This run uses the ASAP7 PDK with modified .lib files. The gates' delay, capacitance and power values were changed, so the results differ from those of the original ASAP7. The other PDK files (.lef, .gds, wire RC) are unchanged.

## src/rtl/pipeline_control_fsm.sv

```systemverilog
// Pipeline sequencer: merges hazard stalls, memory-busy, branch redirects and HLT into
// per-stage enables and bubble/flush controls, runs the halt FSM and keeps perf counters.
module pipeline_control_fsm #(
   parameter int CNT_W = 16
) (
   input  logic             clk,
   input  logic             rst_n,
   input  logic             br_stall,
   input  logic             lu_stall,
   input  logic             ID_branch_taken,
   input  logic             ID_hlt,
   input  logic             WB_hlt,
   input  logic             imem_busy,
   input  logic             dmem_busy,
   output logic             PC_en,
   output logic             IF_ID_en,
   output logic             ID_EX_en,
   output logic             EX_MEM_en,
   output logic             MEM_WB_en,
   output logic             IF_ID_flush,
   output logic             ID_EX_flush,
   output logic             halted,
   output logic [CNT_W-1:0] stall_cycles,
   output logic [CNT_W-1:0] flush_count,
   output logic [1:0]       state_dbg
);

   typedef enum logic [1:0] {
      RUN    = 2'd0,
      DRAIN  = 2'd1,
      HALTED = 2'd2
   } state_t;

   state_t state, state_nxt;
   logic   branch_flush;
   logic   stall_event;

   assign state_dbg = state;

   always_ff @(posedge clk or negedge rst_n) begin
      if (!rst_n) begin
         state <= RUN;
      end else begin
         state <= state_nxt;
      end
   end

   // Rows are evaluated highest priority first; the first match wins.
   always_comb begin
      state_nxt    = state;
      PC_en        = 1'b0;
      IF_ID_en     = 1'b0;
      ID_EX_en     = 1'b0;
      EX_MEM_en    = 1'b0;
      MEM_WB_en    = 1'b0;
      IF_ID_flush  = 1'b0;
      ID_EX_flush  = 1'b0;
      halted       = 1'b0;
      branch_flush = 1'b0;
      if (!rst_n) begin
         state_nxt = RUN;
      end else if (state == HALTED) begin
         halted = 1'b1;
      end else if (dmem_busy) begin
         state_nxt = state;
      end else if (state == RUN && (br_stall || lu_stall)) begin
         ID_EX_en    = 1'b1;
         EX_MEM_en   = 1'b1;
         MEM_WB_en   = 1'b1;
         ID_EX_flush = 1'b1;
      end else if (state == RUN && ID_branch_taken) begin
         PC_en        = 1'b1;
         IF_ID_en     = 1'b1;
         ID_EX_en     = 1'b1;
         EX_MEM_en    = 1'b1;
         MEM_WB_en    = 1'b1;
         IF_ID_flush  = 1'b1;
         branch_flush = 1'b1;
      end else if (state == RUN && (ID_hlt || imem_busy)) begin
         // HLT and an instruction-memory miss share the same controls; only HLT drains.
         IF_ID_en    = 1'b1;
         ID_EX_en    = 1'b1;
         EX_MEM_en   = 1'b1;
         MEM_WB_en   = 1'b1;
         IF_ID_flush = 1'b1;
         if (ID_hlt) state_nxt = DRAIN;
      end else if (state == DRAIN) begin
         IF_ID_en    = 1'b1;
         ID_EX_en    = 1'b1;
         EX_MEM_en   = 1'b1;
         MEM_WB_en   = 1'b1;
         IF_ID_flush = 1'b1;
         if (WB_hlt) state_nxt = HALTED;
      end else begin
         PC_en     = 1'b1;
         IF_ID_en  = 1'b1;
         ID_EX_en  = 1'b1;
         EX_MEM_en = 1'b1;
         MEM_WB_en = 1'b1;
      end
   end

   assign stall_event = (state == RUN) && !PC_en;

   // Counters saturate at all-ones rather than wrapping.
   always_ff @(posedge clk or negedge rst_n) begin
      if (!rst_n) begin
         stall_cycles <= '0;
         flush_count  <= '0;
      end else begin
         if (stall_event && (stall_cycles != {CNT_W{1'b1}}))
            stall_cycles <= stall_cycles + 1'b1;
         if (branch_flush && (flush_count != {CNT_W{1'b1}}))
            flush_count <= flush_count + 1'b1;
      end
   end

endmodule
```

## config.mk

```make
export PLATFORM = asap7
export DESIGN_NAME = pipeline_control_fsm
export DESIGN_NICKNAME = d
export VERILOG_FILES = /design/src/rtl/pipeline_control_fsm.sv
export SDC_FILE = /design/constraint.sdc
export NUM_CORES = 1
export LEC_CHECK = 0
export ABC_AREA = 1
export ABC_CLOCK_PERIOD_IN_PS = 575
export BUFFER_PORTS_ARGS = -buffer_cell BUFx2_ASAP7_75t_R
export CORE_ASPECT_RATIO = 0.9
export CORE_MARGIN = 1
export CORE_UTILIZATION = 30
export CORNER = TC
export DETAILED_ROUTE_END_ITERATION = 6
export PLACE_DENSITY_LB_ADDON = 0.25
export SETUP_SLACK_MARGIN = 5.0
export SLEW_MARGIN = 20
export SYNTH_ARGS = -nofsm -noshare
export SYNTH_HDL_FRONTEND = slang
export SYNTH_SLANG_ARGS = --single-unit
export TC_NLDM_LIB_FILES = /design/modified/asap7sc7p5t_AO_RVT_TT_nldm_211120.lib /design/modified/asap7sc7p5t_INVBUF_RVT_TT_nldm_220122.lib /design/modified/asap7sc7p5t_OA_RVT_TT_nldm_211120.lib /design/modified/asap7sc7p5t_SIMPLE_RVT_TT_nldm_211120.lib /design/modified/asap7sc7p5t_SEQ_RVT_TT_nldm_220123.lib
```

## constraint.sdc

```tcl
# times in ps, capacitances in fF
create_clock -name clk -period 575 [get_ports clk]
set_input_delay 28.75 -clock clk [delete_from_list [all_inputs] [get_ports clk]]
set_output_delay 28.75 -clock clk [all_outputs]
set_load 1 [all_outputs]
```

## asap7_excerpts/config.mk

```make
# Excerpt of asap7/config.mk
# The design's config.mk overrides what is set with ?=.
export DONT_USE_CELLS          = *x1p*_ASAP7* *xp*_ASAP7*
export DONT_USE_CELLS          += SDF* ICG*
export MIN_ROUTING_LAYER       ?= M2
export MIN_CLK_ROUTING_LAYER   ?= M4
export MAX_ROUTING_LAYER       ?= M7
```

## asap7_excerpts/tech.lef

```lef
# Excerpt of asap7/lef/asap7_tech_1x_201209.lef
LAYER M2
  TYPE ROUTING ;
  DIRECTION HORIZONTAL ;
  WIDTH 0.018 ;
  PITCH 0.045 0.036 ;
END M2
LAYER M3
  TYPE ROUTING ;
  DIRECTION VERTICAL ;
  PITCH 0.036 ;
  WIDTH 0.018 ;
END M3
LAYER M4
  TYPE ROUTING ;
  DIRECTION HORIZONTAL ;
  PITCH 0.048 ;
  WIDTH 0.024 ;
END M4
LAYER M5
  TYPE ROUTING ;
  DIRECTION VERTICAL ;
  PITCH 0.048 ;
  WIDTH 0.024 ;
END M5
LAYER M6
  TYPE ROUTING ;
  DIRECTION HORIZONTAL ;
  PITCH 0.064 ;
  WIDTH 0.032 ;
END M6
LAYER M7
  TYPE ROUTING ;
  DIRECTION VERTICAL ;
  PITCH 0.064 ;
  WIDTH 0.032 ;
  TYPE ROUTING ;
  DIRECTION VERTICAL ;
END M7
# Excerpt of asap7/lef/asap7sc7p5t_28_R_1x_220121a.lef
SITE asap7sc7p5t
  CLASS CORE ;
  SIZE 0.054 BY 0.270 ;
END asap7sc7p5t
```

## asap7_excerpts/setRC.tcl

```tcl
# Excerpt of asap7/setRC.tcl
# kohm/um and fF/um, for estimates until the routed wires are extracted.
set_layer_rc -layer M2 -resistance 4.62311E-02 -capacitance 1.84542E-01
set_layer_rc -layer M3 -resistance 3.63251E-02 -capacitance 1.53955E-01
set_layer_rc -layer M4 -resistance 2.03083E-02 -capacitance 1.89434E-01
set_layer_rc -layer M5 -resistance 1.93005E-02 -capacitance 1.71593E-01
set_layer_rc -layer M6 -resistance 1.18619E-02 -capacitance 1.76146E-01
set_layer_rc -layer M7 -resistance 1.25311E-02 -capacitance 1.47030E-01
set_wire_rc -signal -resistance 3.23151E-02 -capacitance 1.73323E-01
set_wire_rc -clock -resistance 5.13971E-02 -capacitance 1.44549E-01
```

## asap7_excerpts/modified/cells.lib

```liberty
/* modified .lib (not the original values) */
/* Excerpt of the modified library that the flow read. It holds, for a selection of cell families,
   the type with the most total area after synthesis (run 1). Some cells of the worst setup path
   after synthesis (run 1) are included. Delay tables are given for some arcs of that path, cut to
   the rows and columns near its slews and loads. Of an arc's conditions, only those that set its
   delay on the path are kept. The other tables are samples, cut to their first index points. Units
   and nominal conditions, the same in each file, are given once. Other cells, attributes and tables
   are omitted. */
/* /design/modified/asap7sc7p5t_AO_RVT_TT_nldm_211120.lib (modified) */
library (asap7sc7p5t_AO_RVT_TT_nldm_211120) {
  delay_model : table_lookup;
  capacitive_load_unit (1,ff);
  leakage_power_unit : "1pW";
  time_unit : "1ps";
  voltage_unit : "1V";
  nom_voltage : 0.7;
  lu_table_template (delay_template_7x7_x1) {
    variable_1 : input_net_transition;
    variable_2 : total_output_net_capacitance;
  }
  power_lut_template (power_template_7x7_x1) {
    variable_1 : input_transition_time;
    variable_2 : total_output_net_capacitance;
  }
  cell (AOI21x1_ASAP7_75t_R) {
    area : 0.11664;
    leakage_power () {
      value : 112.994;
    }
    pin (Y) {
      direction : output;
      function : "(!A1 * !B) + (!A2 * !B)";
      max_capacitance : 23.04;
      timing () {
        related_pin : "B";
        timing_sense : negative_unate;
        timing_type : combinational;
        when : "(A1 * !A2)";
        cell_rise (delay_template_7x7_x1) {
          index_1 ("5, 10");
          index_2 ("0.36, 0.72");
          values ( \
            "8.18585, 9.55677", \
            "9.58337, 10.9313" \
          );
        }
      }
      internal_power () {
        related_pin : "B";
        when : "(!A1 * !A2)";
        rise_power (power_template_7x7_x1) {
          index_1 ("5, 10");
          index_2 ("0.36, 0.72");
          values ( \
            "0.16995, 0.172595", \
            "0.166101, 0.16939" \
          );
        }
      }
    }
    pin (A1) {
      direction : input;
      capacitance : 1.31277;
    }
    pin (A2) {
      direction : input;
      capacitance : 1.13668;
    }
    pin (B) {
      direction : input;
      capacitance : 1.33856;
    }
  }
}
/* /design/modified/asap7sc7p5t_INVBUF_RVT_TT_nldm_220122.lib (modified) */
library (asap7sc7p5t_INVBUF_RVT_TT_nldm_211120) {
  lu_table_template (delay_template_7x7_x1) {
    variable_1 : input_net_transition;
    variable_2 : total_output_net_capacitance;
  }
  cell (BUFx3_ASAP7_75t_R) {
    area : 0.08748;
    leakage_power () {
      value : 143.245;
    }
    pin (Y) {
      direction : output;
      function : "A";
      max_capacitance : 92.16;
    }
    pin (A) {
      direction : input;
      capacitance : 0.591815;
    }
  }
  cell (BUFx6f_ASAP7_75t_R) {
    area : 0.1458;
    pin (Y) {
      direction : output;
      function : "A";
      max_capacitance : 184.32;
      timing () {
        related_pin : "A";
        timing_sense : positive_unate;
        timing_type : combinational;
        cell_fall (delay_template_7x7_x1) {
          index_1 ("40, 80, 160");
          index_2 ("5.76, 11.52, 23.04");
          values ( \
            "28.4182, 32.161, 38.651", \
            "36.5888, 40.4877, 47.1459", \
            "47.67, 51.933, 58.8927" \
          );
        }
      }
    }
    pin (A) {
      direction : input;
      capacitance : 1.1307;
    }
  }
  cell (INVx1_ASAP7_75t_R) {
    area : 0.04374;
    leakage_power () {
      value : 33.2532;
    }
    pin (Y) {
      direction : output;
      function : "!A";
      max_capacitance : 46.08;
      timing () {
        related_pin : "A";
        timing_sense : negative_unate;
        timing_type : combinational;
        cell_rise (delay_template_7x7_x1) {
          index_1 ("5, 10, 20");
          index_2 ("0.72, 1.44");
          values ( \
            "11.5349, 16.4349", \
            "14.5279, 19.3986", \
            "19.3606, 25.4986" \
          );
        }
      }
    }
    pin (A) {
      direction : input;
      capacitance : 0.719116;
    }
  }
}
/* /design/modified/asap7sc7p5t_OA_RVT_TT_nldm_211120.lib (modified) */
library (asap7sc7p5t_OA_RVT_TT_nldm_211120) {
  lu_table_template (delay_template_7x7_x1) {
    variable_1 : input_net_transition;
    variable_2 : total_output_net_capacitance;
  }
  cell (OA21x2_ASAP7_75t_R) {
    area : 0.10206;
    leakage_power () {
      value : 172.487;
    }
    pin (Y) {
      direction : output;
      function : "(A1 * B) + (A2 * B)";
      max_capacitance : 92.16;
      timing () {
        related_pin : "A1";
        timing_sense : positive_unate;
        timing_type : combinational;
        cell_rise (delay_template_7x7_x1) {
          index_1 ("5, 10");
          index_2 ("1.44, 2.88");
          values ( \
            "29.8696, 35.092", \
            "32.0233, 37.2422" \
          );
        }
      }
    }
    pin (A1) {
      direction : input;
      capacitance : 0.538043;
    }
    pin (A2) {
      direction : input;
      capacitance : 0.567344;
    }
    pin (B) {
      direction : input;
      capacitance : 0.555474;
    }
  }
}
/* /design/modified/asap7sc7p5t_SIMPLE_RVT_TT_nldm_211120.lib (modified) */
library (asap7sc7p5t_SIMPLE_RVT_TT_nldm_211120) {
  lu_table_template (delay_template_7x7_x1) {
    variable_1 : input_net_transition;
    variable_2 : total_output_net_capacitance;
  }
  power_lut_template (power_template_7x7_x1) {
    variable_1 : input_transition_time;
    variable_2 : total_output_net_capacitance;
  }
  cell (AND2x2_ASAP7_75t_R) {
    area : 0.08748;
    leakage_power () {
      value : 97.3609;
    }
    pin (Y) {
      direction : output;
      function : "(A * B)";
      max_capacitance : 92.16;
      internal_power () {
        related_pin : "B";
        rise_power (power_template_7x7_x1) {
          index_1 ("5, 10");
          index_2 ("1.44, 2.88");
          values ( \
            "0.171595, 0.179364", \
            "0.168281, 0.175964" \
          );
        }
      }
    }
    pin (A) {
      direction : input;
      capacitance : 0.45916;
    }
    pin (B) {
      direction : input;
      capacitance : 0.500006;
    }
  }
  cell (AND3x1_ASAP7_75t_R) {
    area : 0.08748;
    pin (Y) {
      direction : output;
      function : "(A * B * C)";
      max_capacitance : 46.08;
      timing () {
        related_pin : "A";
        timing_sense : positive_unate;
        timing_type : combinational;
        cell_rise (delay_template_7x7_x1) {
          index_1 ("10, 20");
          index_2 ("0.72, 1.44, 2.88, 5.76");
          values ( \
            "21.5751, 25.1367, 31.0834, 42.0955", \
            "24.2405, 27.6998, 33.7051, 44.6946" \
          );
        }
      }
    }
    pin (A) {
      direction : input;
      capacitance : 0.560267;
    }
    pin (B) {
      direction : input;
      capacitance : 0.525364;
    }
    pin (C) {
      direction : input;
      capacitance : 0.524675;
    }
  }
  cell (NAND2x1_ASAP7_75t_R) {
    area : 0.08748;
    leakage_power () {
      value : 80.2872;
    }
    pin (Y) {
      direction : output;
      function : "(!A) + (!B)";
      max_capacitance : 46.08;
      timing () {
        related_pin : "A";
        timing_sense : negative_unate;
        timing_type : combinational;
        cell_rise (delay_template_7x7_x1) {
          index_1 ("5, 10");
          index_2 ("0.72, 1.44, 2.88");
          values ( \
            "18.0562, 23.2139, 33.2737", \
            "21.0409, 26.368, 36.3942" \
          );
        }
      }
    }
    pin (A) {
      direction : input;
      capacitance : 1.04959;
    }
    pin (B) {
      direction : input;
      capacitance : 1.04975;
    }
  }
  cell (NOR2x1_ASAP7_75t_R) {
    area : 0.08748;
    leakage_power () {
      value : 67.2915;
    }
    pin (Y) {
      direction : output;
      function : "(!A * !B)";
      max_capacitance : 46.08;
      timing () {
        related_pin : "B";
        timing_sense : negative_unate;
        timing_type : combinational;
        cell_rise (delay_template_7x7_x1) {
          index_1 ("40, 80, 160");
          index_2 ("0.72, 1.44, 2.88");
          values ( \
            "22.2594, 28.9877, 39.5621", \
            "28.2584, 37.4284, 51.5471", \
            "35.878, 48.1117, 67.3256" \
          );
        }
      }
    }
    pin (A) {
      direction : input;
      capacitance : 0.961306;
    }
    pin (B) {
      direction : input;
      capacitance : 0.976493;
    }
  }
  cell (OR2x2_ASAP7_75t_R) {
    area : 0.08748;
    leakage_power () {
      value : 66.0818;
    }
    pin (Y) {
      direction : output;
      function : "(A) + (B)";
      max_capacitance : 92.16;
      timing () {
        related_pin : "A";
        timing_sense : positive_unate;
        timing_type : combinational;
        cell_rise (delay_template_7x7_x1) {
          index_1 ("5, 10");
          index_2 ("1.44, 2.88");
          values ( \
            "18.3163, 21.6561", \
            "20.0628, 23.4184" \
          );
        }
      }
    }
    pin (A) {
      direction : input;
      capacitance : 0.456045;
    }
    pin (B) {
      direction : input;
      capacitance : 0.468688;
    }
  }
  cell (TIEHIx1_ASAP7_75t_R) {
    area : 0.04374;
    leakage_power () {
      value : 0.596246;
    }
    pin (H) {
      direction : output;
      function : "1";
    }
  }
  cell (XOR2x2_ASAP7_75t_R) {
    area : 0.16038;
    leakage_power () {
      value : 193.829;
    }
    pin (Y) {
      direction : output;
      function : "(A * !B) + (!A * B)";
      max_capacitance : 92.16;
      timing () {
        related_pin : "A";
        timing_sense : positive_unate;
        timing_type : combinational;
        when : "!B";
        cell_rise (delay_template_7x7_x1) {
          index_1 ("5, 10, 20");
          index_2 ("1.44, 2.88");
          values ( \
            "31.8043, 37.1982", \
            "33.4698, 38.86", \
            "36.558, 41.9231" \
          );
        }
      }
    }
    pin (A) {
      direction : input;
      capacitance : 0.801128;
    }
    pin (B) {
      direction : input;
      capacitance : 0.845667;
    }
  }
}
/* /design/modified/asap7sc7p5t_SEQ_RVT_TT_nldm_220123.lib (modified) */
library (asap7sc7p5t_SEQ_RVT_TT_nldm_220123) {
  lu_table_template (delay_template_7x7) {
    variable_1 : input_net_transition;
    variable_2 : total_output_net_capacitance;
  }
  power_lut_template (passive_power_template_7x1) {
    variable_1 : input_transition_time;
  }
  cell (DFFASRHQNx1_ASAP7_75t_R) {
    area : 0.37908;
    leakage_power () {
      value : 152.934;
    }
    pin (QN) {
      direction : output;
      function : "IQN";
      max_capacitance : 46.08;
      timing () {
        related_pin : "CLK";
        timing_sense : non_unate;
        timing_type : rising_edge;
        cell_fall (delay_template_7x7) {
          index_1 ("5, 10, 20");
          index_2 ("1.44, 2.88, 5.76");
          values ( \
            "74.9916, 86.7088, 104.032", \
            "77.2167, 88.9396, 106.263", \
            "81.5498, 93.275, 110.602" \
          );
        }
      }
    }
    pin (CLK) {
      direction : input;
      capacitance : 0.402722;
      internal_power () {
        when : "(!D * !RESETN * !SETN * !QN)";
        rise_power (passive_power_template_7x1) {
          index_1 ("5, 10");
          values ( \
            "0.242983, 0.240338" \
          );
        }
      }
    }
    pin (D) {
      direction : input;
      capacitance : 0.488661;
    }
    pin (RESETN) {
      direction : input;
      capacitance : 0.643617;
    }
    pin (SETN) {
      direction : input;
      capacitance : 0.939122;
    }
    ff (IQN,IQNN) {
      clear : "!SETN";
      clocked_on : "CLK";
      next_state : "!D";
      preset : "!RESETN";
    }
  }
}
```

The following results are with the modified .lib, not the original.
# The excerpt's cells in the synthesized netlist (run 1)

Cells by type:

| cell                          | number | total area (um^2) |
|---|---|---|
| DFFASRHQNx1                   | 34     | 12.889 |
| AOI21x1                       | 44     | 5.132 |
| AND2x2                        | 33     | 2.887 |
| AND3x1                        | 24     | 2.100 |
| NOR2x1                        | 24     | 2.100 |
| XOR2x2                        | 13     | 2.085 |
| INVx1                         | 39     | 1.706 |
| BUFx3                         | 5      | 0.437 |
| NAND2x1                       | 5      | 0.437 |
| OR2x2                         | 4      | 0.350 |
| BUFx6f                        | 2      | 0.292 |
| OA21x2                        | 2      | 0.204 |
| TIEHIx1                       | 1      | 0.044 |
| types not in the excerpt (15) | 49     | 5.453 |
| total                         | 279    | 36.115 |

# Cell delays on the worst setup path before layout (run 1)

Ideal clock, no wire load.

Path type: reg2reg
Clock arrival at the launching flip-flop: 0.0 ps

Arcs:

| cell        | arc     | edge in and out | input slew (ps) | load capacitance (fF) | arc delay (ps) |
|---|---|---|---|---|---|
| DFFASRHQNx1 | CLK->QN | rise->fall      | 0.0             | 3.73                  | 89.6 |
| NOR2x1      | B->Y    | fall->rise      | 56.2            | 2.23                  | 39.0 |
| AND2x4      | B->Y    | rise->rise      | 48.9            | 2.88                  | 27.6 |
| AND2x4      | A->Y    | rise->rise      | 11.9            | 7.06                  | 23.9 |
| AND3x1      | A->Y    | rise->rise      | 19.1            | 1.70                  | 28.6 |
| AOI21x1     | A2->Y   | rise->fall      | 20.0            | 9.76                  | 34.7 |
| BUFx6f      | A->Y    | fall->fall      | 61.4            | 11.00                 | 36.3 |
| AND2x2      | B->Y    | fall->fall      | 18.1            | 1.34                  | 21.8 |
| AOI21x1     | B->Y    | fall->rise      | 9.0             | 0.49                  | 9.8 |

Arrival: 311.2 ps
Data required time: 540.6 ps
Setup slack: 229.3 ps

The following results are with the modified .lib, not the original.
==> impl_metrics.xml, run 1 <==
<?xml version="1.0" encoding="UTF-8"?>
<metrics>
  <group name="run_status">
    <metric name="outcome" unit="">completed</metric>
  </group>
  <group name="grt">
    <metric name="globalRouteOverflowTotal" unit="">0</metric>
    <metric name="grt_pass1_vias" unit="">2504</metric>
    <metric name="grt_max_degree" unit="">33</metric>
    <metric name="grt.total_usage" unit="">0.0535</metric>
    <metric name="grt_first_pass_wirelength" unit="mm">1.14</metric>
  </group>
  <group name="run">
    <metric name="max_cap_violations" unit="">0</metric>
  </group>
  <group name="detailed_routing">
    <metric name="mean_routed_wirelength_per_cell" unit="µm">1.58</metric>
    <metric name="vias" unit="">2470</metric>
    <metric name="drtAntennaViolNets" unit="">0</metric>
    <metric name="drt_first_iter_violations" unit="">25</metric>
    <metric name="routed_via_density" unit="">5.63</metric>
    <metric name="dr.pass1.iters" unit="">2</metric>
    <metric name="route.final.wire_length" unit="µm">694</metric>
    <metric name="drt_drc_violations_left" unit="">0</metric>
  </group>
  <group name="critical_path">
    <metric name="timing_worst_setup_path_type" unit="">reg2reg</metric>
    <metric name="max_stage_delay" unit="ps">101</metric>
    <metric name="crit-reg2reg-launch" unit="">stall_cycles[3]</metric>
    <metric name="cp_slowest_cell" unit="">DFFASRHQNx1_ASAP7_75t_R</metric>
    <metric name="cp_top_delay_family" unit="">simple AND/OR/NAND/NOR gates</metric>
    <metric name="crit_buf_inv" unit="">1</metric>
    <metric name="critical_path.startpoint" unit="">stall_cycles[3]</metric>
    <metric name="cp_max_fo" unit="">22</metric>
    <metric name="crit_chain" unit="">NOR2x1 -&gt; AND4x1 -&gt; AND3x1 -&gt; INVx2 -&gt; AND2x2 -&gt; NOR2x2</metric>
    <metric name="timing.critical_path.arrival" unit="ps">434</metric>
    <metric name="cp_data_required_time" unit="ps">607</metric>
    <metric name="endpoint_kind" unit="">register</metric>
    <metric name="startpoint_kind_of_the_worst_setup_timing_path" unit="">register</metric>
  </group>
  <group name="power_and_ir_drop">
    <metric name="switching_share" unit="">0.455</metric>
    <metric name="post-layout-total-power" unit="W">0.000356</metric>
    <metric name="static_leakage" unit="nW">23.5</metric>
    <metric name="cell_internal_pwr" unit="W">0.000194</metric>
    <metric name="switching_power" unit="W">0.000162</metric>
    <metric name="vdd_drop_max" unit="mV">1.59</metric>
    <metric name="power.density_cell_area" unit="nW/µm²">8150</metric>
    <metric name="clock_power_share" unit="">0.115</metric>
    <metric name="comb_power_share" unit="">0.538</metric>
    <metric name="power.sequential.fraction" unit="">0.347</metric>
  </group>
  <group name="sta">
    <metric name="final_period_utilization" unit="">0.699</metric>
    <metric name="max_clk_rate" unit="MHz">2490</metric>
    <metric name="max_slew_margin" unit="">0.371</metric>
    <metric name="finalMaxSlewViolations" unit="">0</metric>
    <metric name="report.final.hold_viol_count" unit="">0</metric>
    <metric name="setup-violations-final" unit="">0</metric>
    <metric name="fin_setup_tns" unit="ps">0</metric>
    <metric name="worst_pin_slew" unit="ps">201</metric>
    <metric name="finalWorstSetupSlack" unit="ps">173</metric>
    <metric name="unrepaired_setup_endpoints_after_global_routing" unit="">no</metric>
    <metric name="period_minus_slack" unit="ps">402</metric>
    <metric name="finClkSkew" unit="ps">3.43</metric>
  </group>
  <group name="yosys">
    <metric name="netlist-cell-type-count" unit="">28</metric>
    <metric name="postSynthCellCount" unit="">279</metric>
    <metric name="syn_avg_cell_area" unit="µm²">0.129</metric>
    <metric name="synth-seq-cells" unit="">34</metric>
    <metric name="synth_area" unit="µm²">36.1</metric>
    <metric name="synthArstFlopShare" unit="">1.00</metric>
    <metric name="yosys_most_used_dff" unit="">DFFASRHQNx1_ASAP7_75t_R</metric>
    <metric name="synth-warning-count" unit="">1</metric>
    <metric name="ys_seq_area_frac" unit="">0.357</metric>
  </group>
  <group name="clock_network">
    <metric name="post_cts_resized" unit="">0</metric>
    <metric name="number_of_buffers_on_the_longest_clock_path" unit="">2</metric>
    <metric name="cts_sinks" unit="">34</metric>
    <metric name="tritoncts.num_buffers" unit="">5</metric>
    <metric name="worst_skew_pair.late_latency" unit="ps">53</metric>
    <metric name="post_cts.repair.setup_buffers" unit="">0</metric>
    <metric name="cts_hold_repair.buffers" unit="">2</metric>
    <metric name="cts_tree" unit="">built</metric>
    <metric name="clock_pin_slew_on_the_worst_setup_and_hold_paths" unit="ps">21</metric>
    <metric name="clockRootBuffer" unit="">BUFx4_ASAP7_75t_R</metric>
    <metric name="cts_htree_levels" unit="">2</metric>
  </group>
  <group name="place">
    <metric name="minimum_setup_slack_after_placement" unit="ps">139</metric>
    <metric name="dp_wirelength" unit="µm">530</metric>
    <metric name="buffer_ports.inserted" unit="">50</metric>
    <metric name="place.gp.congestion" unit="">0.499</metric>
  </group>
  <group name="final_layout">
    <metric name="area_growth_syn_to_layout" unit="%">21.1</metric>
    <metric name="antenna-diode-count" unit="">0</metric>
    <metric name="register_area" unit="µm²">12.9</metric>
    <metric name="layout_commonest_cell" unit="">BUFx2_ASAP7_75t_R</metric>
    <metric name="drive_above_1_share" unit="">0.372</metric>
    <metric name="nets" unit="">371</metric>
    <metric name="fillCellCount" unit="">622</metric>
    <metric name="mostFrequentLayoutCells" unit="">BUFx2_ASAP7_75t_R, AOI21x1_ASAP7_75t_R, INVx1_ASAP7_75t_R</metric>
    <metric name="fin_util" unit="">0.371</metric>
    <metric name="area_of_the_multi_input_gates" unit="µm²">19.9</metric>
  </group>
  <group name="floorplanning">
    <metric name="placement_rows" unit="">38</metric>
    <metric name="fp.coreArea" unit="µm²">118</metric>
    <metric name="floorplan.die.height" unit="µm">12.4</metric>
    <metric name="initial_core_util" unit="">0.306</metric>
    <metric name="fp.dieArea" unit="µm²">168</metric>
    <metric name="die_w" unit="µm">13.6</metric>
    <metric name="top_level_i_o_count" unit="">51</metric>
  </group>
  <group name="min_path">
    <metric name="min_path_type" unit="">in2async</metric>
  </group>
</metrics>
flip-flops by register name (all words and copies together) (netlist names):
| name | count |
|---|---|
| flush_count | 16 |
| state_dbg | 2 |
| stall_cycles | 16 |
worst register-to-register path: cells and delay by family (launching register included):
kind                   cells  stage delay, ps
and+or+nand+nor            5             202
DFF                        1             101
buffers and inverters      1              77
synth_stat cells (2+ instances only):
master / instances / area [µm²]
AND2x2_ASAP7_75t_R: 33 / 2.89
AND2x4_ASAP7_75t_R: 3 / 0.437
AND3x1_ASAP7_75t_R: 24 / 2.10
AND3x4_ASAP7_75t_R: 2 / 0.408
AND4x1_ASAP7_75t_R: 4 / 0.408
AO21x1_ASAP7_75t_R: 15 / 1.31
AOI211x1_ASAP7_75t_R: 3 / 0.525
AOI21x1_ASAP7_75t_R: 44 / 5.13
BUFx2_ASAP7_75t_R: 4 / 0.292
BUFx3_ASAP7_75t_R: 5 / 0.437
BUFx6f_ASAP7_75t_R: 2 / 0.292
DFFASRHQNx1_ASAP7_75t_R: 34 / 12.9
INVx1_ASAP7_75t_R: 39 / 1.71
INVx2_ASAP7_75t_R: 4 / 0.233
INVx4_ASAP7_75t_R: 2 / 0.175
NAND2x1_ASAP7_75t_R: 5 / 0.437
NOR2x1_ASAP7_75t_R: 24 / 2.10
NOR2x2_ASAP7_75t_R: 5 / 0.729
OA21x2_ASAP7_75t_R: 2 / 0.204
OR2x2_ASAP7_75t_R: 4 / 0.350
XNOR2x2_ASAP7_75t_R: 2 / 0.321
XOR2x2_ASAP7_75t_R: 13 / 2.08
area by class of cell:
| class | instances | share of cell area |
|---|---|---|
| clock buffers | 6 | 0.0157 |
| clock inverters | 2 | 0.00267 |
| inverters | 46 | 0.0503 |
| multi-input cells | 186 | 0.454 |
| flip-flops and latches | 34 | 0.295 |
| well taps | 76 | 0.0507 |
| tie cells | 34 | 0.0340 |
| repair buffers | 55 | 0.0980 |
power by group through the flow:
stage               Combinational [W]  Sequential (W)  Clock (W)
CTS                          0.000193        0.000124  0.0000425
global placement             0.000192        0.000126          0
detailed placement           0.000192        0.000126          0
finish                       0.000192        0.000124  0.0000411
floorplan                    0.000161        0.000118          0
global route                 0.000205        0.000126  0.0000447
through the flow:
stage	hold WS [ps]	instances	instance area, µm²
after floorplan	1.45	312	37.6
after global placement	25.9	427	42.4
after detailed placement	25.8	427	42.4
after CTS	6.66	437	43.3
after global routing	6.97	439	43.7
final	5.31	439	43.7
final timing paths:
kind,to,slack (ps),depth (start not counted)
worst max-delay path,stall_cycles[7],173,6
worst min-delay path,state_dbg[1],5,3
worst max register to register,stall_cycles[7],173,6
worst min register to register,flush_count[9],79,1
max in group asynchronous,stall_cycles[15],520,3
min in group clk,state_dbg[0],15,4
per-layer routing:
layer  global-route usage  vias up  routed length (µm)
M1                      -     1010                   -
M2                  0.116     1330                 275
M3                  0.106       93                 336
M4                 0.0226       37                  52
M5                 0.0169        0                  29
M6                      0        0                   0
M7                      0        -                   0
kinds of logic (layout without fill, tap and decap cells):
kind of cell	count (synthesis)	count (layout)	share of synthesized area
other	1	34	0.00121
XOR/XNOR	16	16	0.0715
flip-flops	34	34	0.357
AND/OR/NAND/NOR	106	106	0.280
buffers and inverters	58	109	0.0920
AO/OA/AOI/OAI	64	64	0.199
Note: power is estimated with default switching activity, not from simulation.
==> run 2: changes to the inputs <==
--- a/config.mk
+++ b/config.mk
@@ -6,7 +6,7 @@
 export NUM_CORES = 1
 export LEC_CHECK = 0
 export ABC_AREA = 1
-export ABC_CLOCK_PERIOD_IN_PS = 575
+export ABC_CLOCK_PERIOD_IN_PS = 370
 export BUFFER_PORTS_ARGS = -buffer_cell BUFx2_ASAP7_75t_R
 export CORE_ASPECT_RATIO = 0.9
 export CORE_MARGIN = 1
==> constraint.sdc (replaced) <==
# times in ps, capacitances in fF
create_clock -name clk -period 370 [get_ports clk]
set_input_delay 18.5 -clock clk [delete_from_list [all_inputs] [get_ports clk]]
set_output_delay 18.5 -clock clk [all_outputs]
set_load 1 [all_outputs]
The following results are with the modified .lib, not the original.
==> run 2 against run 1 <==
Against the previous run:
- die area did not move
- power increased by 62%
- clock power increased by 76%
- design area rose by 3.0%
- clock skew shrank 0.20 ps
- maximum frequency up 17%
- register-to-register slack worse by 150 ps
- critical path type unchanged
==> impl_metrics.xml, run 2 (synthesized netlist as in run 1, its figures left out) <==
<?xml version="1.0" encoding="UTF-8"?>
<metrics>
  <group name="run_status">
    <metric name="outcome" unit="">completed</metric>
  </group>
  <group name="min_path">
    <metric name="min_path_type" unit="">in2reg</metric>
    <metric name="worstHoldPathCells" unit="">4</metric>
  </group>
  <group name="sta">
    <metric name="max_slew_margin" unit="">0.691</metric>
    <metric name="finClkSkew" unit="ps">3.23</metric>
    <metric name="period_minus_slack" unit="ps">343</metric>
    <metric name="setup-violations-final" unit="">0</metric>
    <metric name="fin_hold_ws" unit="ps">6.43</metric>
    <metric name="worst_pin_slew" unit="ps">98.8</metric>
    <metric name="final_period_utilization" unit="">0.928</metric>
    <metric name="fin_setup_tns" unit="ps">0</metric>
    <metric name="finalMaxSlewViolations" unit="">0</metric>
    <metric name="report.final.hold_viol_count" unit="">0</metric>
    <metric name="max_clk_rate" unit="MHz">2910</metric>
    <metric name="unrepaired_setup_endpoints_after_global_routing" unit="">no</metric>
  </group>
  <group name="clock_network">
    <metric name="number_of_buffers_on_the_longest_clock_path" unit="">2</metric>
    <metric name="post_cts.repair.setup_buffers" unit="">0</metric>
    <metric name="worst_skew_pair.late_latency" unit="ps">52</metric>
    <metric name="cts_htree_levels" unit="">2</metric>
    <metric name="clock_pin_slew_on_the_worst_setup_and_hold_paths" unit="ps">21</metric>
    <metric name="cts_sinks" unit="">34</metric>
    <metric name="cts_hold_repair.buffers" unit="">3</metric>
    <metric name="post_cts_resized" unit="">0</metric>
    <metric name="cts_tree" unit="">built</metric>
    <metric name="tritoncts.num_buffers" unit="">5</metric>
    <metric name="clockRootBuffer" unit="">BUFx4_ASAP7_75t_R</metric>
  </group>
  <group name="place">
    <metric name="buffer_ports.inserted" unit="">50</metric>
    <metric name="dp_wirelength" unit="µm">558</metric>
    <metric name="dpl_cell_area" unit="µm²">43.9</metric>
    <metric name="place.gp.congestion" unit="">0.521</metric>
  </group>
  <group name="grt">
    <metric name="grt.total_usage" unit="">0.0542</metric>
    <metric name="grt_pass1_vias" unit="">2575</metric>
    <metric name="grt_max_degree" unit="">33</metric>
    <metric name="grt_first_pass_wirelength" unit="mm">1.17</metric>
    <metric name="globalRouteOverflowTotal" unit="">0</metric>
  </group>
  <group name="floorplanning">
    <metric name="floorplan.die.height" unit="µm">12.4</metric>
    <metric name="die_w" unit="µm">13.6</metric>
    <metric name="top_level_i_o_count" unit="">51</metric>
    <metric name="fp.dieArea" unit="µm²">168</metric>
    <metric name="initial_core_util" unit="">0.306</metric>
    <metric name="fp.coreArea" unit="µm²">118</metric>
    <metric name="placement_rows" unit="">38</metric>
  </group>
  <group name="detailed_routing">
    <metric name="dr.pass1.iters" unit="">3</metric>
    <metric name="m3_wirelength" unit="µm">329</metric>
    <metric name="route.final.wire_length" unit="µm">692</metric>
    <metric name="drt_drc_violations_left" unit="">0</metric>
    <metric name="vias" unit="">2609</metric>
    <metric name="drt_first_iter_violations" unit="">37</metric>
    <metric name="routed_via_density" unit="">5.73</metric>
    <metric name="mean_routed_wirelength_per_cell" unit="µm">1.52</metric>
    <metric name="drtAntennaViolNets" unit="">0</metric>
    <metric name="route.m4.wl" unit="µm">50</metric>
    <metric name="routedLengthm2" unit="µm">287</metric>
  </group>
  <group name="critical_path">
    <metric name="most_common_cell_on_crit_path" unit="">AOI21x1_ASAP7_75t_R</metric>
    <metric name="flop2flop_setup_slack" unit="ps">27</metric>
    <metric name="cp_max_fo" unit="">13</metric>
    <metric name="cp_slowest_cell" unit="">DFFASRHQNx1_ASAP7_75t_R</metric>
    <metric name="cp_data_required_time" unit="ps">401</metric>
    <metric name="max_stage_delay" unit="ps">88</metric>
    <metric name="timing_worst_setup_path_type" unit="">reg2reg</metric>
    <metric name="crit_chain" unit="">BUFx3 -&gt; AND2x2 -&gt; INVx1 -&gt; AOI21x1 -&gt; BUFx3 -&gt; AOI21x1 -&gt; AOI21x1</metric>
    <metric name="startpoint_kind_of_the_worst_setup_timing_path" unit="">register</metric>
    <metric name="timing.critical_path.arrival" unit="ps">375</metric>
    <metric name="ff2ff_path_depth" unit="">7</metric>
    <metric name="endpoint_kind" unit="">register</metric>
  </group>
  <group name="power_and_ir_drop">
    <metric name="vdd_drop_max" unit="mV">2.16</metric>
    <metric name="power.density_cell_area" unit="nW/µm²">12800</metric>
    <metric name="static_leakage" unit="nW">25.0</metric>
  </group>
  <group name="final_layout">
    <metric name="area_growth_syn_to_layout" unit="%">24.7</metric>
    <metric name="mostFrequentLayoutCells" unit="">BUFx2_ASAP7_75t_R, AOI21x1_ASAP7_75t_R, INVx1_ASAP7_75t_R</metric>
    <metric name="layout_commonest_cell" unit="">BUFx2_ASAP7_75t_R</metric>
    <metric name="antenna-diode-count" unit="">0</metric>
    <metric name="final_area" unit="µm²">45.1</metric>
    <metric name="drive_above_1_share" unit="">0.398</metric>
    <metric name="nets" unit="">387</metric>
  </group>
  <group name="run">
    <metric name="max_cap_violations" unit="">0</metric>
  </group>
</metrics>
==> run 2: stage by stage <==
step	util	setup slack, ps	instances	power (W)
finish	0.382	26.6	455	0.000576
global route	0.382	11.9	455	0.000609
CTS	0.382	24.3	455	0.000584
detailed placement	0.372	21.0	444	0.000511
global placement	0.372	22.7	444	0.000509
floorplan	-	24.3	312	0.000435
==> run 2: path summary, 6_finish.rpt <==
kind,startpoint,to
max,state_dbg[0],stall_cycles[11]
min,dmem_busy,state_dbg[0]
max reg2reg,state_dbg[0],stall_cycles[11]
min reg2reg,flush_count[9],flush_count[9]
max in group asynchronous,rst_n,stall_cycles[10]
min in group asynchronous,rst_n,state_dbg[0]
==> run 2: power by group <==
part | switching [W] | total [W] | internal [W]
Clock | 0.0000369 | 0.0000722 | 0.0000353
Combinational | 0.000178 | 0.000321 | 0.000143
Sequential | 0.0000401 | 0.000183 | 0.000143
==> run 2: critical path, delay by kind of cell (launching register included) <==
family / cells / cell delay, ps
flops: 1 / 88
simple gates: 1 / 28
buf+inv: 3 / 114
compound gates: 3 / 89
==> run 2: layout make-up <==
cell class / count / area (µm²)
timing repair buffer: 71 / 5.44
fill: 637 / 73.0
tie: 34 / 1.49
clock inverter: 1 / 0.0729
tap: 76 / 2.22
sequential: 34 / 12.9
clock buffer: 7 / 0.889
multi-input combinational: 186 / 19.9
inverter: 46 / 2.20
==> run 2: layer usage <==
| layer | track usage | vias up | share of wire |
|---|---|---|---|
| M1 | - | 1042 | - |
| M2 | 0.120 | 1420 | 0.41 |
| M3 | 0.109 | 109 | 0.48 |
| M4 | 0.0202 | 38 | 0.072 |
| M5 | 0.0157 | 0 | 0.038 |
| M6 | 0 | 0 | 0 |
| M7 | 0 | - | 0 |
==> run 3: changes to the inputs <==
--- a/config.mk
+++ b/config.mk
@@ -5,7 +5,6 @@
 export SDC_FILE = /design/constraint.sdc
 export NUM_CORES = 1
 export LEC_CHECK = 0
-export ABC_AREA = 1
 export ABC_CLOCK_PERIOD_IN_PS = 370
 export BUFFER_PORTS_ARGS = -buffer_cell BUFx2_ASAP7_75t_R
 export CORE_ASPECT_RATIO = 0.9
The following results are with the modified .lib, not the original.
==> run 3 against run 2 <==
Against the previous run:
- cell count down 20%
- sequential cell count is the same
- clock-buffer cell count fell by 2
- design area is 18% lower
- global-route usage decreased by 0.40 points
- hold slack worse by 3.7 ps
- critical path depth is 2 lower
- largest cell class is now sequential cells
==> impl_metrics.xml, run 3 <==
<?xml version="1.0" encoding="UTF-8"?>
<metrics>
  <group name="sta">
    <metric name="period_minus_slack" unit="ps">350</metric>
    <metric name="final_period_utilization" unit="">0.946</metric>
    <metric name="max_slew_margin" unit="">0.658</metric>
    <metric name="setup-violations-final" unit="">0</metric>
    <metric name="worst_pin_slew" unit="ps">110</metric>
    <metric name="finClkSkew" unit="ps">4.76</metric>
    <metric name="fin_setup_tns" unit="ps">0</metric>
    <metric name="unrepaired_setup_endpoints_after_global_routing" unit="">no</metric>
    <metric name="max_clk_rate" unit="MHz">2860</metric>
    <metric name="report.final.hold_viol_count" unit="">0</metric>
    <metric name="finalMaxSlewViolations" unit="">0</metric>
  </group>
  <group name="run_status">
    <metric name="outcome" unit="">completed</metric>
  </group>
  <group name="detailed_routing">
    <metric name="dr.pass1.iters" unit="">3</metric>
    <metric name="drt_first_iter_violations" unit="">54</metric>
    <metric name="route.final.wire_length" unit="µm">535</metric>
    <metric name="drt_drc_violations_left" unit="">0</metric>
    <metric name="mean_routed_wirelength_per_cell" unit="µm">1.46</metric>
    <metric name="route.top_layer_used" unit="">M5</metric>
    <metric name="m3_wirelength" unit="µm">241</metric>
    <metric name="route.m4.wl" unit="µm">51</metric>
    <metric name="routed_via_density" unit="">5.61</metric>
    <metric name="drtAntennaViolNets" unit="">0</metric>
    <metric name="routedLengthm2" unit="µm">225</metric>
    <metric name="vias" unit="">2053</metric>
  </group>
  <group name="grt">
    <metric name="grt_pass1_vias" unit="">2037</metric>
    <metric name="globalRouteOverflowTotal" unit="">0</metric>
    <metric name="grt_first_pass_wirelength" unit="µm">906</metric>
    <metric name="grt_max_degree" unit="">22</metric>
    <metric name="grt.total_usage" unit="">0.0501</metric>
  </group>
  <group name="critical_path">
    <metric name="timing.critical_path.arrival" unit="ps">377</metric>
    <metric name="timing_worst_setup_path_type" unit="">reg2reg</metric>
    <metric name="flop2flop_setup_slack" unit="ps">20</metric>
    <metric name="crit-reg2reg-launch" unit="">stall_cycles[2]</metric>
    <metric name="worst_setup_ep" unit="">stall_cycles[10]</metric>
    <metric name="rr_endpoint" unit="">stall_cycles[10]</metric>
    <metric name="critical_path.startpoint" unit="">stall_cycles[2]</metric>
    <metric name="endpoint_kind" unit="">register</metric>
    <metric name="cp_data_required_time" unit="ps">398</metric>
    <metric name="cp_max_fo" unit="">14</metric>
    <metric name="ff2ff_path_depth" unit="">5</metric>
    <metric name="startpoint_kind_of_the_worst_setup_timing_path" unit="">register</metric>
  </group>
  <group name="power_and_ir_drop">
    <metric name="static_leakage" unit="nW">18.9</metric>
    <metric name="power.density_cell_area" unit="nW/µm²">9570</metric>
    <metric name="post-layout-total-power" unit="W">0.000353</metric>
    <metric name="vdd_drop_max" unit="mV">2.57</metric>
  </group>
  <group name="final_layout">
    <metric name="antenna-diode-count" unit="">0</metric>
    <metric name="fillCellCount" unit="">509</metric>
    <metric name="mostFrequentLayoutCells" unit="">BUFx2_ASAP7_75t_R, INVx1_ASAP7_75t_R, DFFASRHQNx1_ASAP7_75t_R, TIEHIx1_ASAP7_75t_R, BUFx3_ASAP7_75t_R</metric>
    <metric name="fin_util" unit="">0.408</metric>
    <metric name="area_growth_syn_to_layout" unit="%">30.8</metric>
    <metric name="nets" unit="">308</metric>
    <metric name="layout_commonest_cell" unit="">BUFx2_ASAP7_75t_R</metric>
    <metric name="final_area" unit="µm²">36.9</metric>
    <metric name="drive_above_1_share" unit="">0.417</metric>
  </group>
  <group name="yosys">
    <metric name="synth.most_common_cell" unit="">INVx1_ASAP7_75t_R</metric>
    <metric name="yosys.area.top_type_share" unit="">0.456</metric>
    <metric name="postSynthCellCount" unit="">193</metric>
    <metric name="yosys_most_used_dff" unit="">DFFASRHQNx1_ASAP7_75t_R</metric>
    <metric name="ys_seq_area_frac" unit="">0.456</metric>
    <metric name="syn_avg_cell_area" unit="µm²">0.146</metric>
    <metric name="yosysTopAreaCell" unit="">DFFASRHQNx1_ASAP7_75t_R</metric>
    <metric name="netlist-cell-type-count" unit="">27</metric>
    <metric name="synthArstFlopShare" unit="">1.00</metric>
    <metric name="post_synth_most_frequent_cells" unit="">INVx1_ASAP7_75t_R, DFFASRHQNx1_ASAP7_75t_R, XNOR2x2_ASAP7_75t_R, OR4x1_ASAP7_75t_R, OR3x1_ASAP7_75t_R</metric>
    <metric name="synth-seq-cells" unit="">34</metric>
    <metric name="synth-warning-count" unit="">1</metric>
    <metric name="synthTopCellsByArea" unit="">DFFASRHQNx1_ASAP7_75t_R, XNOR2x2_ASAP7_75t_R, INVx1_ASAP7_75t_R</metric>
    <metric name="synth_area" unit="µm²">28.2</metric>
  </group>
  <group name="place">
    <metric name="place.gp.congestion" unit="">0.502</metric>
    <metric name="dpl_cell_area" unit="µm²">36.2</metric>
    <metric name="buffer_ports.inserted" unit="">50</metric>
    <metric name="dp_wirelength" unit="µm">431</metric>
  </group>
  <group name="clock_network">
    <metric name="clock_pin_slew_on_the_worst_setup_and_hold_paths" unit="ps">32</metric>
    <metric name="number_of_buffers_on_the_longest_clock_path" unit="">2</metric>
    <metric name="cts_sinks" unit="">34</metric>
    <metric name="cts_htree_levels" unit="">2</metric>
    <metric name="worst_skew_pair.late_latency" unit="ps">49</metric>
    <metric name="cts_tree" unit="">built</metric>
    <metric name="tritoncts.num_buffers" unit="">5</metric>
    <metric name="clockRootBuffer" unit="">BUFx2_ASAP7_75t_R</metric>
  </group>
  <group name="floorplanning">
    <metric name="fp.coreArea" unit="µm²">90.5</metric>
    <metric name="top_level_i_o_count" unit="">51</metric>
    <metric name="fp.dieArea" unit="µm²">137</metric>
    <metric name="die_w" unit="µm">12.2</metric>
    <metric name="floorplan.die.height" unit="µm">11.2</metric>
    <metric name="placement_rows" unit="">33</metric>
    <metric name="initial_core_util" unit="">0.312</metric>
  </group>
  <group name="min_path">
    <metric name="min_path_type" unit="">in2async</metric>
  </group>
  <group name="run">
    <metric name="max_cap_violations" unit="">0</metric>
  </group>
</metrics>
[run 3: cell count changes after synthesis, moves of 14 or more]
cell,change
NOR2x1_ASAP7_75t_R,-17
AND2x2_ASAP7_75t_R,-25
OR4x1_ASAP7_75t_R,+14
XNOR2x2_ASAP7_75t_R,+16
AND3x1_ASAP7_75t_R,-18
AOI21x1_ASAP7_75t_R,-42
[run 3: metal layers]
metal	track usage	vias up
M3	0.0944	106
M5	0.0123	0
M4	0.0245	29
M6	0	0
M1	-	808
M7	0	-
M2	0.114	1110
[run 3: logic make-up after synthesis]
| family | Yosys count | share of synthesized area |
|---|---|---|
| DFF | 34 | 0.456 |
| AOI/OAI and AO/OA | 19 | 0.0692 |
| other | 1 | 0.00155 |
| buffers and inverters | 46 | 0.0924 |
| xor gates and xnor gates | 20 | 0.115 |
| and+or+nand+nor | 73 | 0.266 |
[run 3: what timing repair did]
item	in CTS	in global routing
endpoints found under the hold margin	34	0
hold buffers	2	0
resized for setup	0	0
setup buffers	0	0
[run 3: report_power, final]
part,leakage [nW],internal (W),switching [W]
clock network,0.372,0.0000131,0.0000369
registers,3.27,0.000129,0.0000216
logic,15.3,0.0000784,0.0000739
total,18.9,0.000221,0.000132
[run 3: worst min-delay path by stage]
stage                           end  cells after the start  start
CTS                  flush_count[9]                      4  rst_n
global placement     flush_count[1]                      2  rst_n
finish               flush_count[9]                      4  rst_n
floorplan            flush_count[0]                      0  rst_n
detailed placement   flush_count[1]                      2  rst_n
global route        flush_count[15]                      4  rst_n
[run 3: critical path, stage by stage, from the launching register on]
cell	delay (ps)
DFFASRHQNx1_ASAP7_75t_R	95
OR5x1_ASAP7_75t_R	59
OR4x2_ASAP7_75t_R	59
NOR2x2_ASAP7_75t_R	44
OR5x1_ASAP7_75t_R	37
XNOR2x2_ASAP7_75t_R	33
[run 3: through the flow]
step	setup WS [ps]	hold slack, ps	std cells
floorplan	24.9	-8.80	226
global placement	34.5	35.5	356
detailed placement	24.8	35.2	356
CTS	23.5	2.26	366
global route	10.9	1.47	366
finish	20.2	2.71	366
[run 3: final cells by class]
type | count | area (µm²) | area share
inverter | 38 | 1.66 | 0.0450
clock buffer | 5 | 0.365 | 0.00987
sequential | 34 | 12.9 | 0.349
tie | 34 | 1.49 | 0.0403
clock inverter | 3 | 0.204 | 0.00552
timing repair buffer | 74 | 5.72 | 0.155
tap | 66 | 1.92 | 0.0521
multi-input combinational | 112 | 12.7 | 0.344
